<file path="src/rtl/lspc_vram_arb.sv">
// VRAM access arbiter for the 68k VRAM port: the CPU writes through an address, data and modulo register,
// and each access is placed in a free slot of the zone selected by ADDR_REG[15]. Every write is followed by a read prefetch.
module lspc_vram_arb (
  input  logic        CLK_24M,
  input  logic        RESET,
  input  logic        REG_ADDR_WE,
  input  logic        REG_DATA_WE,
  input  logic        REG_MOD_WE,
  input  logic [15:0] REG_WDATA,
  input  logic        SLOW_SLOT,
  input  logic        FAST_SLOT,
  input  logic [15:0] SLOW_RDATA,
  input  logic [15:0] FAST_RDATA,
  output logic [14:0] VRAM_ADDR,
  output logic [15:0] VRAM_WDATA,
  output logic        SLOW_WE,
  output logic        FAST_WE,
  output logic        SLOW_RD,
  output logic        FAST_RD,
  output logic [15:0] READ_BUF,
  output logic [15:0] ADDR_REG,
  output logic [15:0] MOD_REG,
  output logic        BUSY,
  output logic        OVERRUN
);

  localparam logic [2:0] IDLE    = 3'd0;
  localparam logic [2:0] WR_WAIT = 3'd1;
  localparam logic [2:0] WR_ACC  = 3'd2;
  localparam logic [2:0] RD_WAIT = 3'd3;
  localparam logic [2:0] RD_ACC  = 3'd4;

  logic [2:0]  state_q, state_d;
  logic [15:0] addr_q, addr_d;
  logic [15:0] mod_q, mod_d;
  logic [15:0] wbuf_q, wbuf_d;
  logic [15:0] rbuf_q, rbuf_d;
  logic [14:0] vaddr_q, vaddr_d;
  logic [15:0] vwdata_q, vwdata_d;
  logic        swe_q, swe_d, fwe_q, fwe_d;
  logic        srd_q, srd_d, frd_q, frd_d;
  logic        busy_q, busy_d;
  logic        ovr_q, ovr_d;
  logic        slot;
  logic        wr_phase;

  always_comb begin
    state_d  = state_q;
    addr_d   = addr_q;
    mod_d    = REG_MOD_WE ? REG_WDATA : mod_q;
    wbuf_d   = wbuf_q;
    rbuf_d   = rbuf_q;
    vaddr_d  = vaddr_q;
    vwdata_d = vwdata_q;
    swe_d    = 1'b0;
    fwe_d    = 1'b0;
    srd_d    = 1'b0;
    frd_d    = 1'b0;
    ovr_d    = ovr_q;
    slot     = addr_q[15] ? FAST_SLOT : SLOW_SLOT;
    wr_phase = (state_q == WR_WAIT) || (state_q == WR_ACC);

    // A write in flight locks out both address and data writes; either one is recorded as an overrun.
    if (wr_phase) begin
      if (REG_ADDR_WE || REG_DATA_WE) ovr_d = 1'b1;
      if (state_q == WR_ACC) begin
        addr_d  = addr_q + mod_q;
        state_d = RD_WAIT;
      end else if (slot) begin
        state_d  = WR_ACC;
        vaddr_d  = addr_q[14:0];
        vwdata_d = wbuf_q;
        fwe_d    = addr_q[15];
        swe_d    = ~addr_q[15];
      end
    end else if (REG_ADDR_WE) begin
      addr_d  = REG_WDATA;
      state_d = RD_WAIT;
      if (REG_DATA_WE) ovr_d = 1'b1;
    end else if (REG_DATA_WE) begin
      wbuf_d  = REG_WDATA;
      state_d = WR_WAIT;
    end else if (state_q == RD_ACC) begin
      // The read strobe still high identifies which bus is returning data.
      rbuf_d  = frd_q ? FAST_RDATA : SLOW_RDATA;
      state_d = IDLE;
    end else if ((state_q == RD_WAIT) && slot) begin
      state_d = RD_ACC;
      vaddr_d = addr_q[14:0];
      frd_d   = addr_q[15];
      srd_d   = ~addr_q[15];
    end

    busy_d = (state_d != IDLE);
  end

  always_ff @(posedge CLK_24M or posedge RESET) begin
    if (RESET) begin
      state_q  <= IDLE;
      addr_q   <= '0;
      mod_q    <= '0;
      wbuf_q   <= '0;
      rbuf_q   <= '0;
      vaddr_q  <= '0;
      vwdata_q <= '0;
      swe_q    <= 1'b0;
      fwe_q    <= 1'b0;
      srd_q    <= 1'b0;
      frd_q    <= 1'b0;
      busy_q   <= 1'b0;
      ovr_q    <= 1'b0;
    end else begin
      state_q  <= state_d;
      addr_q   <= addr_d;
      mod_q    <= mod_d;
      wbuf_q   <= wbuf_d;
      rbuf_q   <= rbuf_d;
      vaddr_q  <= vaddr_d;
      vwdata_q <= vwdata_d;
      swe_q    <= swe_d;
      fwe_q    <= fwe_d;
      srd_q    <= srd_d;
      frd_q    <= frd_d;
      busy_q   <= busy_d;
      ovr_q    <= ovr_d;
    end
  end

  assign VRAM_ADDR  = vaddr_q;
  assign VRAM_WDATA = vwdata_q;
  assign SLOW_WE    = swe_q;
  assign FAST_WE    = fwe_q;
  assign SLOW_RD    = srd_q;
  assign FAST_RD    = frd_q;
  assign READ_BUF   = rbuf_q;
  assign ADDR_REG   = addr_q;
  assign MOD_REG    = mod_q;
  assign BUSY       = busy_q;
  assign OVERRUN    = ovr_q;

endmodule

</file>
<file path="config.mk">
export PLATFORM = ihp-sg13g2
export DESIGN_NAME = lspc_vram_arb
export DESIGN_NICKNAME = d
export VERILOG_FILES = /design/src/rtl/lspc_vram_arb.sv
export SDC_FILE = /design/constraint.sdc
export NUM_CORES = 1
export LEC_CHECK = 0
export CAP_MARGIN = 20
export CORE_MARGIN = 17
export CORE_UTILIZATION = 55
export DETAILED_ROUTE_END_ITERATION = 8
export DONT_BUFFER_PORTS = 1
export HOLD_SLACK_MARGIN = 0.1
export PLACE_DENSITY = 0.78
export SLEW_MARGIN = 40
export SYNTH_ARGS = -nofsm -noshare
export SYNTH_HDL_FRONTEND = slang
export SYNTH_SLANG_ARGS = --single-unit
export TNS_END_PERCENT = 1
</file>
<file path="constraint.sdc">
create_clock -name CLK_24M -period 2.9 [get_ports CLK_24M]
set_clock_uncertainty 0.15 [all_clocks]
set_input_delay 0.435 -clock CLK_24M [delete_from_list [all_inputs] [get_ports CLK_24M]]
set_output_delay 0.435 -clock CLK_24M [all_outputs]
set_load 0.01 [all_outputs]
</file>
<file path="ihp-sg13g2_excerpts/config.mk">
# Some lines of ihp-sg13g2/config.mk
# A value set with ?= is a default, which the design's own settings replace.
export DONT_USE_CELLS += \
sg13g2_lgcp_1 \
sg13g2_sighold \
sg13g2_slgcp_1 \
sg13g2_dfrbp_2
export MIN_ROUTING_LAYER    ?= Metal2
export MAX_ROUTING_LAYER    ?= Metal5
</file>
<file path="ihp-sg13g2_excerpts/tech.lef">
# Some lines of ihp-sg13g2/lef/sg13g2_tech.lef
LAYER Metal1
  TYPE ROUTING ;
  DIRECTION HORIZONTAL ;
  PITCH 0.42 ;
  WIDTH 0.16 ;
END Metal1
LAYER Metal2
  TYPE ROUTING ;
  DIRECTION VERTICAL ;
  PITCH 0.48 ;
  WIDTH 0.20 ;
END Metal2
LAYER Metal3
  TYPE ROUTING ;
  DIRECTION HORIZONTAL ;
  PITCH 0.42 ;
  WIDTH 0.20 ;
END Metal3
LAYER Metal4
  TYPE ROUTING ;
  DIRECTION VERTICAL ;
  PITCH 0.48 ;
  WIDTH 0.20 ;
END Metal4
LAYER Metal5
  TYPE ROUTING ;
  DIRECTION HORIZONTAL ;
  PITCH 0.42 ;
  WIDTH 0.20 ;
END Metal5
# Some lines of ihp-sg13g2/lef/sg13g2_stdcell.lef
SITE CoreSite
  CLASS CORE ;
  SIZE 0.48 BY 3.78 ;
END CoreSite
</file>
<file path="ihp-sg13g2_excerpts/setRC.tcl">
# Some lines of ihp-sg13g2/setRC.tcl
# kohm/um and pF/um, for estimates until the routed wires are extracted.
set_layer_rc -layer Metal2 -resistance 2.53519E-03 -capacitance 1.69121E-04
set_layer_rc -layer Metal3 -resistance 1.54329E-03 -capacitance 1.82832E-04
set_layer_rc -layer Metal4 -resistance 6.31424E-04 -capacitance 1.66454E-04
set_layer_rc -layer Metal5 -resistance 6.84051E-04 -capacitance 8.57431E-05
set_wire_rc -signal -resistance 2.07259E-03 -capacitance 1.73072E-04
set_wire_rc -clock -resistance 2.48603E-03 -capacitance 1.44812E-04
</file>
<file path="ihp-sg13g2_excerpts/cells.lib">
/* An excerpt, not the whole library; the values are those that the flow read. Cells: for some kinds
   of gate, the type with the most total area after synthesis of run 1. It also covers part of the
   worst setup path after synthesis of run 1. Some of that path's arcs have their delay table, with
   only the index points near the path's slews and loads. Of an arc's conditions, only those that
   set its delay on the path are kept. Other cells, attributes and tables are omitted. */
/* ihp-sg13g2/lib/sg13g2_stdcell_typ_1p20V_25C.lib */
library (sg13g2_stdcell_typ_1p20V_25C) {
  delay_model : table_lookup;
  capacitive_load_unit (1,pf);
  leakage_power_unit : "1pW";
  time_unit : "1ns";
  voltage_unit : "1V";
  nom_temperature : 25;
  nom_voltage : 1.2;
  operating_conditions (sg13g2_stdcell_typ_1p20V_25C) {
    process : 1;
    temperature : 25;
    voltage : 1.2;
  }
  lu_table_template (TIMING_DELAY_7x7ds1) {
    variable_1 : input_net_transition;
    variable_2 : total_output_net_capacitance;
  }
  cell (sg13g2_a221oi_1) {
    area : 14.5152;
    pin (Y) {
      direction : "output";
      function : "!((A1*A2)+(B1*B2)+C1)";
      timing () {
        related_pin : "C1";
        timing_sense : negative_unate;
        timing_type : combinational;
        when : "(!A1 * !A2 * B1 * !B2)";
        cell_rise (TIMING_DELAY_7x7ds1) {
          index_1 ("0.0186, 0.0966");
          index_2 ("0.001, 0.0234");
          values ( \
            "0.0608354, 0.227885", \
            "0.0892334, 0.26018" \
          );
        }
      }
    }
    pin (A1) {
      direction : "input";
      capacitance : 0.00296655;
      rise_capacitance : 0.00294125;
      fall_capacitance : 0.00299185;
    }
    pin (A2) {
      direction : "input";
      capacitance : 0.00300247;
      rise_capacitance : 0.00305076;
      fall_capacitance : 0.00295419;
    }
    pin (B1) {
      direction : "input";
      capacitance : 0.00292453;
      rise_capacitance : 0.00291621;
      fall_capacitance : 0.00293285;
    }
    pin (B2) {
      direction : "input";
      capacitance : 0.00302059;
      rise_capacitance : 0.00308525;
      fall_capacitance : 0.00295594;
    }
    pin (C1) {
      direction : "input";
      capacitance : 0.0028559;
      rise_capacitance : 0.00293337;
      fall_capacitance : 0.00277843;
    }
  }
  cell (sg13g2_dfrbpq_1) {
    area : 48.9888;
    cell_leakage_power : 510.516;
    pin (Q) {
      direction : "output";
      function : "IQ";
    }
    pin (CLK) {
      direction : "input";
      capacitance : 0.00276968;
      rise_capacitance : 0.00296935;
      fall_capacitance : 0.00253673;
    }
    pin (D) {
      direction : "input";
      capacitance : 0.00141962;
      rise_capacitance : 0.00140953;
      fall_capacitance : 0.00142972;
    }
    pin (RESET_B) {
      direction : "input";
      capacitance : 0.00508666;
      rise_capacitance : 0.00509659;
      fall_capacitance : 0.00507838;
    }
    ff (IQ,IQN) {
      clear : "RESET_B'";
      clocked_on : "CLK";
      next_state : "D";
    }
  }
  cell (sg13g2_mux2_1) {
    area : 18.144;
    cell_leakage_power : 246.339;
    pin (X) {
      direction : "output";
      function : "(!S*A0)+(S*A1)";
      timing () {
        related_pin : "S";
        timing_sense : negative_unate;
        timing_type : combinational;
        when : "(A0 * !A1)";
        cell_fall (TIMING_DELAY_7x7ds1) {
          index_1 ("0.0186, 0.0966");
          index_2 ("0.001, 0.0234");
          values ( \
            "0.138607, 0.204684", \
            "0.171992, 0.237997" \
          );
        }
      }
    }
    pin (A0) {
      direction : "input";
      capacitance : 0.00278055;
      rise_capacitance : 0.00282301;
      fall_capacitance : 0.00273808;
    }
    pin (A1) {
      direction : "input";
      capacitance : 0.00288461;
      rise_capacitance : 0.0029269;
      fall_capacitance : 0.00284232;
    }
    pin (S) {
      direction : "input";
      capacitance : 0.00505031;
      rise_capacitance : 0.00509659;
      fall_capacitance : 0.00500403;
    }
  }
  cell (sg13g2_nand2_1) {
    area : 7.2576;
    cell_leakage_power : 81.2456;
    pin (Y) {
      direction : "output";
      function : "!(A*B)";
    }
    pin (A) {
      direction : "input";
      capacitance : 0.00288593;
      rise_capacitance : 0.00292764;
      fall_capacitance : 0.00284422;
    }
    pin (B) {
      direction : "input";
      capacitance : 0.00297812;
      rise_capacitance : 0.00309603;
      fall_capacitance : 0.0028602;
    }
  }
  cell (sg13g2_nor3_2) {
    area : 16.3296;
    pin (Y) {
      direction : "output";
      function : "!(A+B+C)";
      timing () {
        related_pin : "A";
        timing_sense : negative_unate;
        timing_type : combinational;
        cell_rise (TIMING_DELAY_7x7ds1) {
          index_1 ("0.0966, 0.174, 0.3294");
          index_2 ("0.001, 0.0468, 0.078");
          values ( \
            "0.0948904, 0.301871, 0.439684", \
            "0.109775, 0.323608, 0.461461", \
            "0.128533, 0.362803, 0.502901" \
          );
        }
      }
    }
    pin (A) {
      direction : "input";
      capacitance : 0.00575969;
      rise_capacitance : 0.00569391;
      fall_capacitance : 0.00582547;
    }
    pin (B) {
      direction : "input";
      capacitance : 0.0057518;
      rise_capacitance : 0.00575015;
      fall_capacitance : 0.00575344;
    }
    pin (C) {
      direction : "input";
      capacitance : 0.00557185;
      rise_capacitance : 0.00574315;
      fall_capacitance : 0.00540054;
    }
  }
  cell (sg13g2_o21ai_1) {
    area : 9.072;
    cell_leakage_power : 126.64;
    pin (Y) {
      direction : "output";
      function : "!((A1+A2)*B1)";
      timing () {
        related_pin : "A2";
        timing_sense : negative_unate;
        timing_type : combinational;
        cell_fall (TIMING_DELAY_7x7ds1) {
          index_1 ("0.0186, 0.0966, 0.174");
          index_2 ("0.001, 0.0234");
          values ( \
            "0.0393224, 0.133673", \
            "0.0625656, 0.168741", \
            "0.0752713, 0.197652" \
          );
        }
      }
    }
    pin (A1) {
      direction : "input";
      capacitance : 0.00337155;
      rise_capacitance : 0.00346418;
      fall_capacitance : 0.00327892;
    }
    pin (A2) {
      direction : "input";
      capacitance : 0.0033406;
      rise_capacitance : 0.00352754;
      fall_capacitance : 0.00315366;
    }
    pin (B1) {
      direction : "input";
      capacitance : 0.00320963;
      rise_capacitance : 0.00329962;
      fall_capacitance : 0.00311964;
    }
  }
}
</file>
== Word level (Yosys, flattened, before mapping) ==
Cells that the tools add are included.
Operators by class
  add/subtract/negate cells: 1
  $mul: 0
  divide/modulo/power cells: 0
  magnitude comparators: 0
  equal/unequal tests: 11
  shift-type cells: 0
  mux-type cells: 39
  bitwise operators: 5
  reduce and logical (&&, ||, !) cells: 13
Operators by type and width (number)
  15-bit 2-to-1 mux: 7
  16-bit 2-to-1 mux: 4
  1-bit 2-to-1 mux: 21
  3-bit 2-to-1 mux: 7
  16-bit adder: 1
  3-bit AND reduction: 3
  2-bit by 1-bit != test with 1-bit output, second input constant: 4
  3-bit by 2-bit equality test with 1-bit output, second input constant: 2
  2-bit != test, second input constant: 3
  6-bit AND reduction: 1
  2-bit nonzero test: 3
  1-bit inverter: 5
  4-bit AND reduction: 1
  3-bit by 1-bit equality test with 1-bit output, second input constant: 1
  3-bit equality test, second input constant: 1
  3-bit nonzero test: 1
  1-bit logical OR: 2
  2-bit AND reduction: 1
  1-bit logical AND: 1
Word-level totals
  register bits after elaboration: 104
  latch bits: 0
  memory bits (writable): 0
  bits in read-only memories: 0
  input port bits: 55
  word-level logic and storage cells: 82
  memories kept: 0

== Depth between registers and ports, before layout ==
Gate-level depths: netlist of run 1.
  word-level depth: 8
  mapped depth: 11
  mapped depth without buffers: 10

== Worst setup path before layout of run 1 ==
Ideal clock, no wire load.
  kind: register to register
  from: reg mod_q[1], in the netlist MOD_REG[1]
  to: reg addr_q[15], in the netlist ADDR_REG[15]
  setup time: 138 ps
  data arrival time: 1429 ps
  slack: 1183 ps
  cell stages (with the launch flop): 11
  buffers on the path: 0
  clock period less this slack: 1717 ps
  cells stage by stage: dfrbpq_1 a22oi_1 o21ai_1 a221oi_1 nand3b_1 nand4_1 nand4_1 a22oi_1 nor3_2 mux2_1 a221oi_1
On the way
  cells in the longest elaborated chain, start to end: 3
RTL lines
  start, declared: RTL line 35  | logic [15:0] mod_q, mod_d;
  start signal, assigned: RTL line 115  | mod_q <= mod_d;
  16-bit adder: RTL line 67  | addr_d = addr_q + mod_q;
  16-bit 2-to-1 mux: RTL line 66  | if (state_q == WR_ACC) begin
  16-bit 2-to-1 mux: RTL line 64  | if (wr_phase) begin
  end signal, assigned: RTL line 114  | addr_q <= addr_d;
  end, declared: RTL line 34  | logic [15:0] addr_q, addr_d;
No other way between the ends. The select of a mux whose other input is x is not followed.
A chain may end at the register's enable or synchronous reset.

== Worst setup path in the final report of run 1 ==
Ends and elaborated chain as after synthesis.

== Use of the excerpt's cells after synthesis of run 1 ==
Cells by type
  dfrbpq_1: number 104, area of all instances 5094.8 µm²
  mux2_1: number 48, area of all instances 870.9 µm²
  o21ai_1: number 70, area of all instances 635.0 µm²
  nand2_1: number 58, area of all instances 420.9 µm²
  a221oi_1: number 3, area of all instances 43.5 µm²
  nor3_2: number 2, area of all instances 32.7 µm²
  types not in the excerpt (28): number 240, area of all instances 2352.6 µm²
  total: number 525, area of all instances 9450.6 µm²

== Cell delays on the worst setup path before layout of run 1 ==
Ideal clock, no wire load.
Start of the path
  kind: register to register
  clock arrival at the launching flip-flop: 0.0000 ns
Arcs
  dfrbpq_1: pins CLK -> Q, edge in and out rise -> fall, input slew 0.0000 ns, load 0.0244 pF, cell delay 0.2022 ns, arrival at the output 0.2022 ns
  a22oi_1: pins B2 -> Y, edge in and out fall -> rise, input slew 0.0815 ns, load 0.0130 pF, cell delay 0.1457 ns, arrival at the output 0.3479 ns
  o21ai_1: pins A2 -> Y, edge in and out rise -> fall, input slew 0.1512 ns, load 0.0059 pF, cell delay 0.0973 ns, arrival at the output 0.4452 ns
  a221oi_1: pins B2 -> Y, edge in and out fall -> rise, input slew 0.0656 ns, load 0.0068 pF, cell delay 0.1765 ns, arrival at the output 0.6217 ns
  nand3b_1: pins A_N -> Y, edge in and out rise -> rise, input slew 0.1549 ns, load 0.0062 pF, cell delay 0.1196 ns, arrival at the output 0.7413 ns
  nand4_1: pins B -> Y, edge in and out rise -> fall, input slew 0.0498 ns, load 0.0114 pF, cell delay 0.1650 ns, arrival at the output 0.9064 ns
  nand4_1: pins A -> Y, edge in and out fall -> rise, input slew 0.1614 ns, load 0.0032 pF, cell delay 0.0727 ns, arrival at the output 0.9791 ns
  a22oi_1: pins B1 -> Y, edge in and out rise -> fall, input slew 0.0571 ns, load 0.0117 pF, cell delay 0.0991 ns, arrival at the output 1.0782 ns
  nor3_2: pins A -> Y, edge in and out fall -> rise, input slew 0.0990 ns, load 0.0051 pF, cell delay 0.1139 ns, arrival at the output 1.1921 ns
  mux2_1: pins S -> X, edge in and out rise -> fall, input slew 0.0726 ns, load 0.0028 pF, cell delay 0.1670 ns, arrival at the output 1.3591 ns
  a221oi_1: pins C1 -> Y, edge in and out fall -> rise, input slew 0.0348 ns, load 0.0014 pF, cell delay 0.0698 ns, arrival at the output 1.4289 ns
At the end point
  data arrival time: 1.4289 ns
  required time: 2.6120 ns
  slack: 1.1831 ns

==> results of run 1 <==
[metrics by stage]
step / hold slack [ns] / setup WS [ns] / power (mW) / cells
after global placement: 0.156 / 1.01 / 4.37 / 532
after detailed placement: 0.158 / 0.940 / 4.43 / 532
after floorplan: 0.134 / 0.319 / 4.16 / 525
final: 0.0970 / 0.882 / 5.26 / 600
after global routing: 0.101 / 0.748 / 5.54 / 600
after CTS: 0.101 / 0.925 / 5.25 / 597
[placed cells by master, fill, tap and decap left out, types with 17 or more instances in the layout]
| cell type | instances |
|---|---|
| a21oi_1 | 32 |
| a22oi_1 | 17 |
| buf_1 | 42 |
| dfrbpq_1 | 104 |
| dlygate4sd3_1 | 43 |
| inv_1 | 31 |
| mux2_1 | 48 |
| nand2_1 | 58 |
| nand3_1 | 20 |
| nor2_1 | 18 |
| nor2b_1 | 17 |
| o21ai_1 | 70 |
[worst max-delay path, delay by kind of cell (launching register included)]
kind             cells  cell delay [ns]
AO/OA/AOI/OAI        5             0.75
AND/OR/NAND/NOR      4             0.56
flip-flops           1             0.24
multiplexers         1             0.18
[path summary, 6_finish.rpt]
kind / start / to / cells past startpoint
worst min register to register: VRAM_ADDR[11] / VRAM_ADDR[11] / 2
worst max-delay path: MOD_REG[1] / ADDR_REG[15] / 10
min in group asynchronous: RESET / VRAM_WDATA[4] / 1
worst max register to register: MOD_REG[1] / ADDR_REG[15] / 10
worst min-delay path: REG_MOD_WE / MOD_REG[12] / 1
max in group asynchronous: RESET / VRAM_ADDR[13] / 5
[where the power goes]
part | switching, mW | total [mW] | internal, mW
combinational | 0.789 | 1.43 | 0.638
clock | 0.357 | 0.782 | 0.425
sequential | 0.398 | 3.05 | 2.65
[cells by family (layout without fill, tap and decap cells)]
kind of cell | after synthesis | count (layout) | share of synthesized area [%]
mux | 48 | 48 | 9.22
compound gates | 134 | 134 | 13.9
xor+xnor | 14 | 14 | 2.15
flops | 104 | 104 | 53.9
buf+inv | 60 | 135 | 5.74
simple gates | 165 | 165 | 15.1
[what timing repair did]
action                                 4_1_cts  5_1_grt
endpoints found under the hold margin       49        3
hold buffers                                40        3
setup buffers                                0        0
[final cells by class]
type                       count  area (um2)
inverter                      24         136
sequential                   104        5090
clock inverter                 8        43.5
multi-input combinational    361        3810
clock buffer                  17         392
fill                         793        6280
timing repair buffer          86        1020
[state kept, by name, indices dropped and copies added, names as in the netlist, 3 cells and up]
name,flops
READ_BUF,16
state_q,3
wbuf_q,16
VRAM_WDATA,16
MOD_REG,16
VRAM_ADDR,15
ADDR_REG,16
[per-layer routing]
metal	wire [um]	track usage (%)
Metal2	10900	26.7
Metal3	7990	14.0
Metal4	811	0
Metal5	0	0
[cell usage after synthesis, types with 2 or more instances]
library cell	number
buf_1	25
or2_1	4
a221oi_1	3
nor2_1	18
and4_1	2
nor2b_1	17
and3_1	2
a22oi_1	17
nand2b_1	7
a21o_1	10
o21ai_1	70
a21o_2	2
mux2_1	48
inv_1	23
buf_4	3
nand2_1	58
or2_2	2
xnor2_1	8
nand3b_1	4
a21oi_1	32
nor3_1	6
xor2_1	6
and2_1	12
buf_8	5
nand3_1	20
dfrbpq_1	104
buf_2	2
nor3_2	2
nand4_1	8
==> flow_summary_export.csv, run 1 <==
group,metric,value,unit
final_layout,synthToLayoutAreaGrowth,11.1,%
setup_path,endpoint_kind,"register",
logic_synthesis,syn_inst,525,
detailed_routing,wl_per_cell,32.9,um
sta,maxSlewViolCount,0,
power,peakVddDrop,8.55,mV
placed_design,place_area,9360,um2
final_layout,drive_above_1_share,4.50,%
sta,rsz0062_at_grt,"no",
logic_synthesis,ys_ff_latch,104,
logic_synthesis,synth_cell_type_count,34,
setup_path,slowest_stage,"dfrbpq_1",
clock_network,cts_buffers,17,
grt,grt_max_degree,20,
detailed_routing,vias_per_cell,6.99,
logic_synthesis,ys_warn_count,1,
grt,grt-ovfl-total,0,
clock_network,cts.path.max_buffers,2,
grt,grt_pass1_vias,4089,
clock_network,clkTransAtPathRegs,0.04,ns
detailed_routing,drc,0,
floorplan,dieArea,27300,um2
hold_path,min_path_type,"in2reg",
final_layout,antenna-diode-count,0,
logic_synthesis,ys_top_cells_by_area,"dfrbpq_1 (54%), mux2_1 (9.2%), o21ai_1 (6.7%), nand2_1 (4.5%), a21oi_1 (3.1%)",
sta,setup_viol,0,
final_layout,fin_nets,649,
clock_network,root_buffer,"buf_4",
detailed_routing,ant_nets,0,
floorplan,core_area,16800,um2
power,p_per_area,501,nW/um2
floorplan,io_pins,140,
sta,slew_headroom,87.9,%
logic_synthesis,yosys.area.top_type,"dfrbpq_1",
detailed_routing,drt-initial-drc-count,231,
setup_path,path_class,"reg2reg",
job,cap_violations,0,
logic_synthesis,synth_top_cell_area_share,53.9,%
clock_network,cts_tree,"built",
sta,hold_violations,0,
clock_network,htreeDepth,4,
grt,grt_use_total,9.79,%
sta,max_freq,495,MHz
floorplan,n_tap_cell,0,
grt,grt_antenna_before_repair,0,
detailed_routing,dr.pass1.iters,4,
logic_synthesis,avgSynthCellArea,18.0,um2
setup_path,arrival,2.07,ns
placed_design,port-buffer-count,0,
clock_network,ctsResizeCount,0,
status,outcome,"complete, but fails checks",
sta,fin_crit_sh,69.6,%
detailed_routing,vias,4195,
grt,grt_pass1_wl,29.6,mm
placed_design,place.detailed.hpwl,14.2,mm
logic_synthesis,syn_nets,580,
setup_path,crit_chain,"a22oi_1 > o21ai_1 > a221oi_1 > nand3b_1 > nand4_1 > nand4_1 > a22oi_1 > nor3_2 > mux2_1 > a221oi_1",
final_layout,fin_util,62.6,%
sta,fin_crit,2.02,ns
sta,drv_fanout,1,
status,violations,"max-fanout violations",
setup_path,reg2reg_slack,0.88,ns
logic_synthesis,ys_seq_area_share,53.9,%
power,power.leakage,471,nW
logic_synthesis,synth.cell_area,9450,um2
setup_path,startpoint_type,"register",
floorplan,die_w,165,um
clock_network,clkSinkCount,104,
placed_design,gp_congestion,0.567,
floorplan,start_util,56.3,%
detailed_routing,drt-total-wl,19.7,mm
final_layout,stdcell_area,10500,um2
floorplan,die_h,165,um
sta,tightest_slew,0.304,ns
setup_path,cp_max_fo,5,
floorplan,rows,34,
setup_path,max_stage_delay,0.24,ns
logic_synthesis,synth-main-ff-cell,"dfrbpq_1",
clock_network,clk_latency,0.34,ns
sta,setup_tns,0,ns
setup_path,worstPathRequired,2.95,ns
Power figures use the tool's default switching activity.
==> run 2, diff against run 1 <==
==> constraint.sdc (replaced) <==
create_clock -name CLK_24M -period 2 [get_ports CLK_24M]
set_clock_uncertainty 0.15 [all_clocks]
set_input_delay 0.3 -clock CLK_24M [delete_from_list [all_inputs] [get_ports CLK_24M]]
set_output_delay 0.3 -clock CLK_24M [all_outputs]
set_load 0.01 [all_outputs]
==> flow_summary_export.csv, run 2 (synthesized netlist as in run 1, its figures left out) <==
group,metric,value,unit
setup_path,path_class,"reg2reg",
final_layout,drive_above_1_share,5.69,%
final_layout,final_common_cell,"dfrbpq_1",
floorplan,dieArea,27300,um2
status,outcome,"complete, but fails checks",
floorplan,n_tap_cell,0,
grt,grt-ovfl-total,0,
clock_network,cts_tree,"built",
grt,grt_pass1_vias,4141,
final_layout,mostFrequentLayoutCells,"dfrbpq_1 (100), o21ai_1 (70), buf_1 (59)",
placed_design,place_area,9460,um2
floorplan,core_area,16800,um2
placed_design,port-buffer-count,0,
grt,grt_antenna_before_repair,0,
sta,slew_headroom,83.8,%
floorplan,start_util,56.3,%
setup_path,endpoint_kind,"register",
power,total_power,7.75,mW
final_layout,stdcell_count,633,
final_layout,antenna-diode-count,0,
final_layout,multi_input_area,3820,um2
final_layout,fin_nets,682,
floorplan,io_pins,140,
setup_path,startpoint_type,"register",
clock_network,cts.path.max_buffers,2,
clock_network,htreeDepth,4,
final_layout,stdcell_area,10900,um2
placed_design,dp_cells,545,
floorplan,rows,34,
job,cap_violations,0,
status,violations,"max-fanout violations",
final_layout,register_area,5100,um2
final_layout,fillers,797,
detailed_routing,drt-total-wl,20.7,mm
detailed_routing,dr.pass1.iters,4,
setup_path,cp_max_fo,4,
floorplan,die_h,165,um
placed_design,gp_congestion,0.557,
setup_path,worstPathRequired,2.04,ns
power,p_per_area,713,nW/um2
hold_path,min_path_type,"reg2reg",
final_layout,synthToLayoutAreaGrowth,15.0,%
sta,fin_crit_sh,93.7,%
floorplan,die_w,165,um
power,power.leakage,449,nW
grt,grt_max_degree,20,
detailed_routing,drc,0,
sta,maxSlewViolCount,0,
sta,setup_viol,0,
setup_path,arrival,1.92,ns
clock_network,clkTransAtPathRegs,0.04,ns
power,peakVddDrop,9.12,mV
sta,fin_crit,1.87,ns
detailed_routing,vias,4348,
detailed_routing,ant_nets,0,
sta,hold_violations,0,
clock_network,clkSinkCount,104,
clock_network,root_buffer,"buf_4",
clock_network,clk_latency,0.33,ns
placed_design,place.detailed.hpwl,14.7,mm
grt,grt_use_total,10.3,%
sta,drv_fanout,1,
detailed_routing,vias_per_cell,6.87,
detailed_routing,wl_per_cell,32.7,um
clock_network,cts_buffers,17,
sta,tightest_slew,0.405,ns
sta,max_freq,534,MHz
grt,grt_pass1_wl,31.2,mm
detailed_routing,drt-initial-drc-count,361,
-- run 2: cell count changes in the layout (fill, tap and decap cells not counted), sizes merged --
cell and delta:
dlygate4sd3 +13, buf +20
-- run 2: metrics by stage --
stage          hold slack (ns)  setup WS [ns]  setup TNS [ns]  utilization (%)
3_3_place_gp             0.157          0.197               0             56.4
5_1_grt                  0.167        -0.0133         -0.0133             64.8
4_1_cts                  0.169         0.0899               0             64.4
6_report                 0.163          0.127               0             64.8
3_5_place_dp             0.159          0.110               0             56.4
2_1_floorplan            0.134          0.283               0                -
-- run 2: final timing paths --
| check | slack [ns] | endpoint | cells past startpoint | start |
|---|---|---|---|---|
| hold / removal | 0.16 | OVERRUN | 2 | OVERRUN |
| min in group asynchronous | 0.39 | VRAM_WDATA[9] | 2 | RESET |
| max in group asynchronous | 0.73 | MOD_REG[13] | 5 | RESET |
| setup reg to reg | 0.13 | ADDR_REG[15] | 11 | MOD_REG[1] |
| setup / recovery | 0.13 | ADDR_REG[15] | 11 | MOD_REG[1] |
| hold reg to reg | 0.16 | OVERRUN | 2 | OVERRUN |
-- run 2: repair_timing --
action / in CTS / in global routing
endpoints found under the setup margin: 0 / 1
endpoints found under the hold margin: 76 / 0
resized for setup: 0 / 5
setup buffers: 0 / 4
hold buffers: 56 / 0
-- run 2: final cells by class --
cell class	count	share of cell area [%]
Multi-Input combinational cell	361	35.1
Inverter	24	1.27
Sequential cell	104	46.9
Clock inverter	8	0.401
Timing Repair Buffer	119	12.7
Clock buffer	17	3.60
-- run 2: per-layer routing --
metal	vias to the layer above	part of all wire (%)	GRT usage, %	wire length (um)
Metal5	-	0.015	0	3
Metal4	2	5.4	0.271	1110
Metal2	2068	55	28.4	11400
Metal1	2113	-	-	-
Metal3	165	39	14.1	8120
-- run 2: worst max-delay path, cell delays in order, from the launching register on --
cell      delay, ns
dfrbpq_1       0.20
a22oi_1        0.15
o21ai_1        0.11
a221oi_1       0.23
nand3b_1       0.14
nand4_1        0.11
buf_2          0.11
nand4_1        0.04
a22oi_1        0.11
nor3_2         0.12
mux2_1         0.17
a221oi_1       0.09
-- run 2: where the power goes --
group,internal [mW],switching (mW)
registers,3.84,0.570
clock network,0.616,0.513
logic,0.996,1.21
total,5.46,2.29
==> run 3, diff against run 2 <==
--- a/config.mk
+++ b/config.mk
@@ -8,6 +8,7 @@
 export CAP_MARGIN = 20
 export CORE_MARGIN = 17
 export CORE_UTILIZATION = 55
+export CTS_CLUSTER_SIZE = 6
 export DETAILED_ROUTE_END_ITERATION = 8
 export DONT_BUFFER_PORTS = 1
 export HOLD_SLACK_MARGIN = 0.1
==> constraint.sdc (replaced) <==
create_clock -name CLK_24M -period 1.85 [get_ports CLK_24M]
set_clock_uncertainty 0.15 [all_clocks]
set_input_delay 0.2775 -clock CLK_24M [delete_from_list [all_inputs] [get_ports CLK_24M]]
set_output_delay 0.2775 -clock CLK_24M [all_outputs]
set_load 0.01 [all_outputs]
==> flow_summary_export.csv, run 3 (synthesized netlist as in run 1, its figures left out) <==
group,metric,value,unit
placed_design,port-buffer-count,0,
sta,maxSlewViolCount,0,
detailed_routing,wl_per_cell,31.2,um
setup_path,startpoint_type,"register",
placed_design,place.detailed.hpwl,14.7,mm
sta,rsz0062_at_grt,"yes",
power,p_switching,2.46,mW
floorplan,rows,34,
sta,slew_headroom,85.5,%
floorplan,io_pins,140,
grt,grt_antenna_before_repair,0,
detailed_routing,highest_layer,"Metal4",
setup_path,arrival,1.87,ns
sta,fin_crit_sh,98.9,%
setup_path,worstPathRequired,1.89,ns
floorplan,die_w,165,um
final_layout,fin_nets,694,
placed_design,dp_cells,558,
floorplan,start_util,56.3,%
clock_network,htreeDepth,4,
hold_path,min_path_type,"in2reg",
power,p_per_area,766,nW/um2
floorplan,dieArea,27300,um2
grt,grt_pass1_vias,4242,
setup_path,r2r-start,"MOD_REG[1]",
final_layout,stdcell_area,11000,um2
status,violations,"max-fanout violations",
detailed_routing,vias_per_cell,6.65,
grt,grt_pass1_wl,30.3,mm
final_layout,synthToLayoutAreaGrowth,15.9,%
sta,drv_fanout,1,
grt,grt_max_degree,20,
power,seq_power_share,56.5,%
detailed_routing,wl_metal3,8.04,mm
grt,grt-ovfl-total,0,
power,pwr-share-clk,14.4,%
power,peakVddDrop,6.99,mV
power,power.leakage,445,nW
sta,fin_crit,1.83,ns
power,internal_power,5.93,mW
clock_network,root_buffer,"buf_4",
final_layout,drive_above_1_share,5.89,%
final_layout,final_common_cell,"dfrbpq_1",
setup_path,cp_max_fo,4,
final_layout,fin_util,65.3,%
clock_network,cts_buffers,17,
setup_path,worstSetupStartpoint,"MOD_REG[1]",
sta,max_freq,547,MHz
placed_design,gp_congestion,0.551,
sta,tightest_slew,0.365,ns
final_layout,fillers,791,
setup_path,max_stage_delay,0.22,ns
floorplan,n_tap_cell,0,
setup_path,slowest_stage,"a221oi_1",
detailed_routing,drt-metal2-wl,11.2,mm
detailed_routing,vias,4288,
clock_network,cts.path.max_buffers,2,
placed_design,place_area,9550,um2
setup_path,endpoint_kind,"register",
clock_network,clkSinkCount,104,
grt,grt_use_total,9.97,%
clock_network,clk_latency,0.34,ns
power,comb_power_share,29.1,%
detailed_routing,drt-total-wl,20.1,mm
floorplan,core_area,16800,um2
final_layout,antenna-diode-count,0,
detailed_routing,drc,0,
hold_path,min_from,"REG_DATA_WE",
detailed_routing,dr_wl_metal4,826,um
detailed_routing,dr.pass1.iters,4,
status,outcome,"complete, but fails checks",
sta,setup_viol,0,
final_layout,stdcell_count,645,
setup_path,path_class,"reg2reg",
clock_network,cts_tree,"built",
floorplan,die_h,165,um
sta,hold_violations,0,
setup_path,crit_chain,"a22oi_1 > o21ai_1 > a221oi_1 > nand3b_1 > nand4_1 > buf_2 > nand4_1 > a22oi_1 > nor3_2 > mux2_1 > a221oi_1",
clock_network,clkTransAtPathRegs,0.04,ns
detailed_routing,ant_nets,0,
detailed_routing,drt-initial-drc-count,313,
job,cap_violations,0,
power,total_power,8.39,mW
power,p_sw_share,29.3,%
final_layout,mostFrequentLayoutCells,"dfrbpq_1 (99), buf_1 (73), o21ai_1 (70)",
==> run 3: cell types whose count changed in the layout (fill, tap and decap cells not counted), sizes merged <==
| cell | change |
|---|---|
| buf | +13 |
| dlygate4sd3 | -1 |
==> run 3: power groups by stage <==
stage          clock network (mW)  logic, mW  registers [mW]
2_1_floorplan                   0       1.94            4.56
3_3_place_gp                    0       2.16            4.76
3_5_place_dp                    0       2.25            4.79
4_1_cts                      1.24       2.38            4.76
5_1_grt                      1.31       2.70            4.84
6_report                     1.21       2.44            4.74
==> run 3: area by class of cell <==
| type | instances | area (um2) | area share [%] |
|---|---|---|---|
| Clock buffer | 17 | 392 | 3.58 |
| Inverter | 24 | 140 | 1.28 |
| Sequential cell | 104 | 5100 | 46.6 |
| Clock inverter | 8 | 43.5 | 0.398 |
| Multi-Input combinational cell | 361 | 3820 | 34.9 |
| Timing Repair Buffer | 131 | 1460 | 13.3 |
==> run 3: metal layers <==
layer	vias to the layer above	global-route usage, %
Metal1	2133	-
Metal4	0	0.541
Metal5	-	0
Metal3	150	14.0
Metal2	2005	26.9
==> run 3: path summary, 6_finish.rpt <==
| check | endpoint | slack (ns) | cells after the start |
|---|---|---|---|
| max | ADDR_REG[15] | 0.02 | 11 |
| min | wbuf_q[10] | 0.13 | 2 |
| max reg2reg | ADDR_REG[15] | 0.02 | 11 |
| min reg2reg | VRAM_WDATA[6] | 0.17 | 1 |
| max in group asynchronous | ADDR_REG[7] | 0.61 | 4 |
| min in group asynchronous | MOD_REG[5] | 0.38 | 2 |
==> run 3: what timing repair did <==
action,4_1_cts,5_1_grt
resized for setup,0,8
hold buffers,55,0
setup endpoints to repair,0,6
setup buffers,0,4
hold endpoints to repair,76,0
==> run 3: worst max-delay path: cells and delay by family (launching register included) <==
family                 cells  cell delay [ns]
AOI/OAI and AO/OA          5             0.66
and+or+nand+nor            4             0.39
DFF                        1             0.19
muxes                      1             0.18
buffers and inverters      1             0.11
==> run 3: metrics by stage <==
stage	TNS [ns]	setup WS [ns]	hold WS (ns)
CTS	0	0.000897	0.131
detailed placement	0	0.0178	0.156
finish	0	0.0203	0.130
floorplan	0	0.133	0.134
global route	-0.221	-0.127	0.136
global placement	0	0.109	0.156
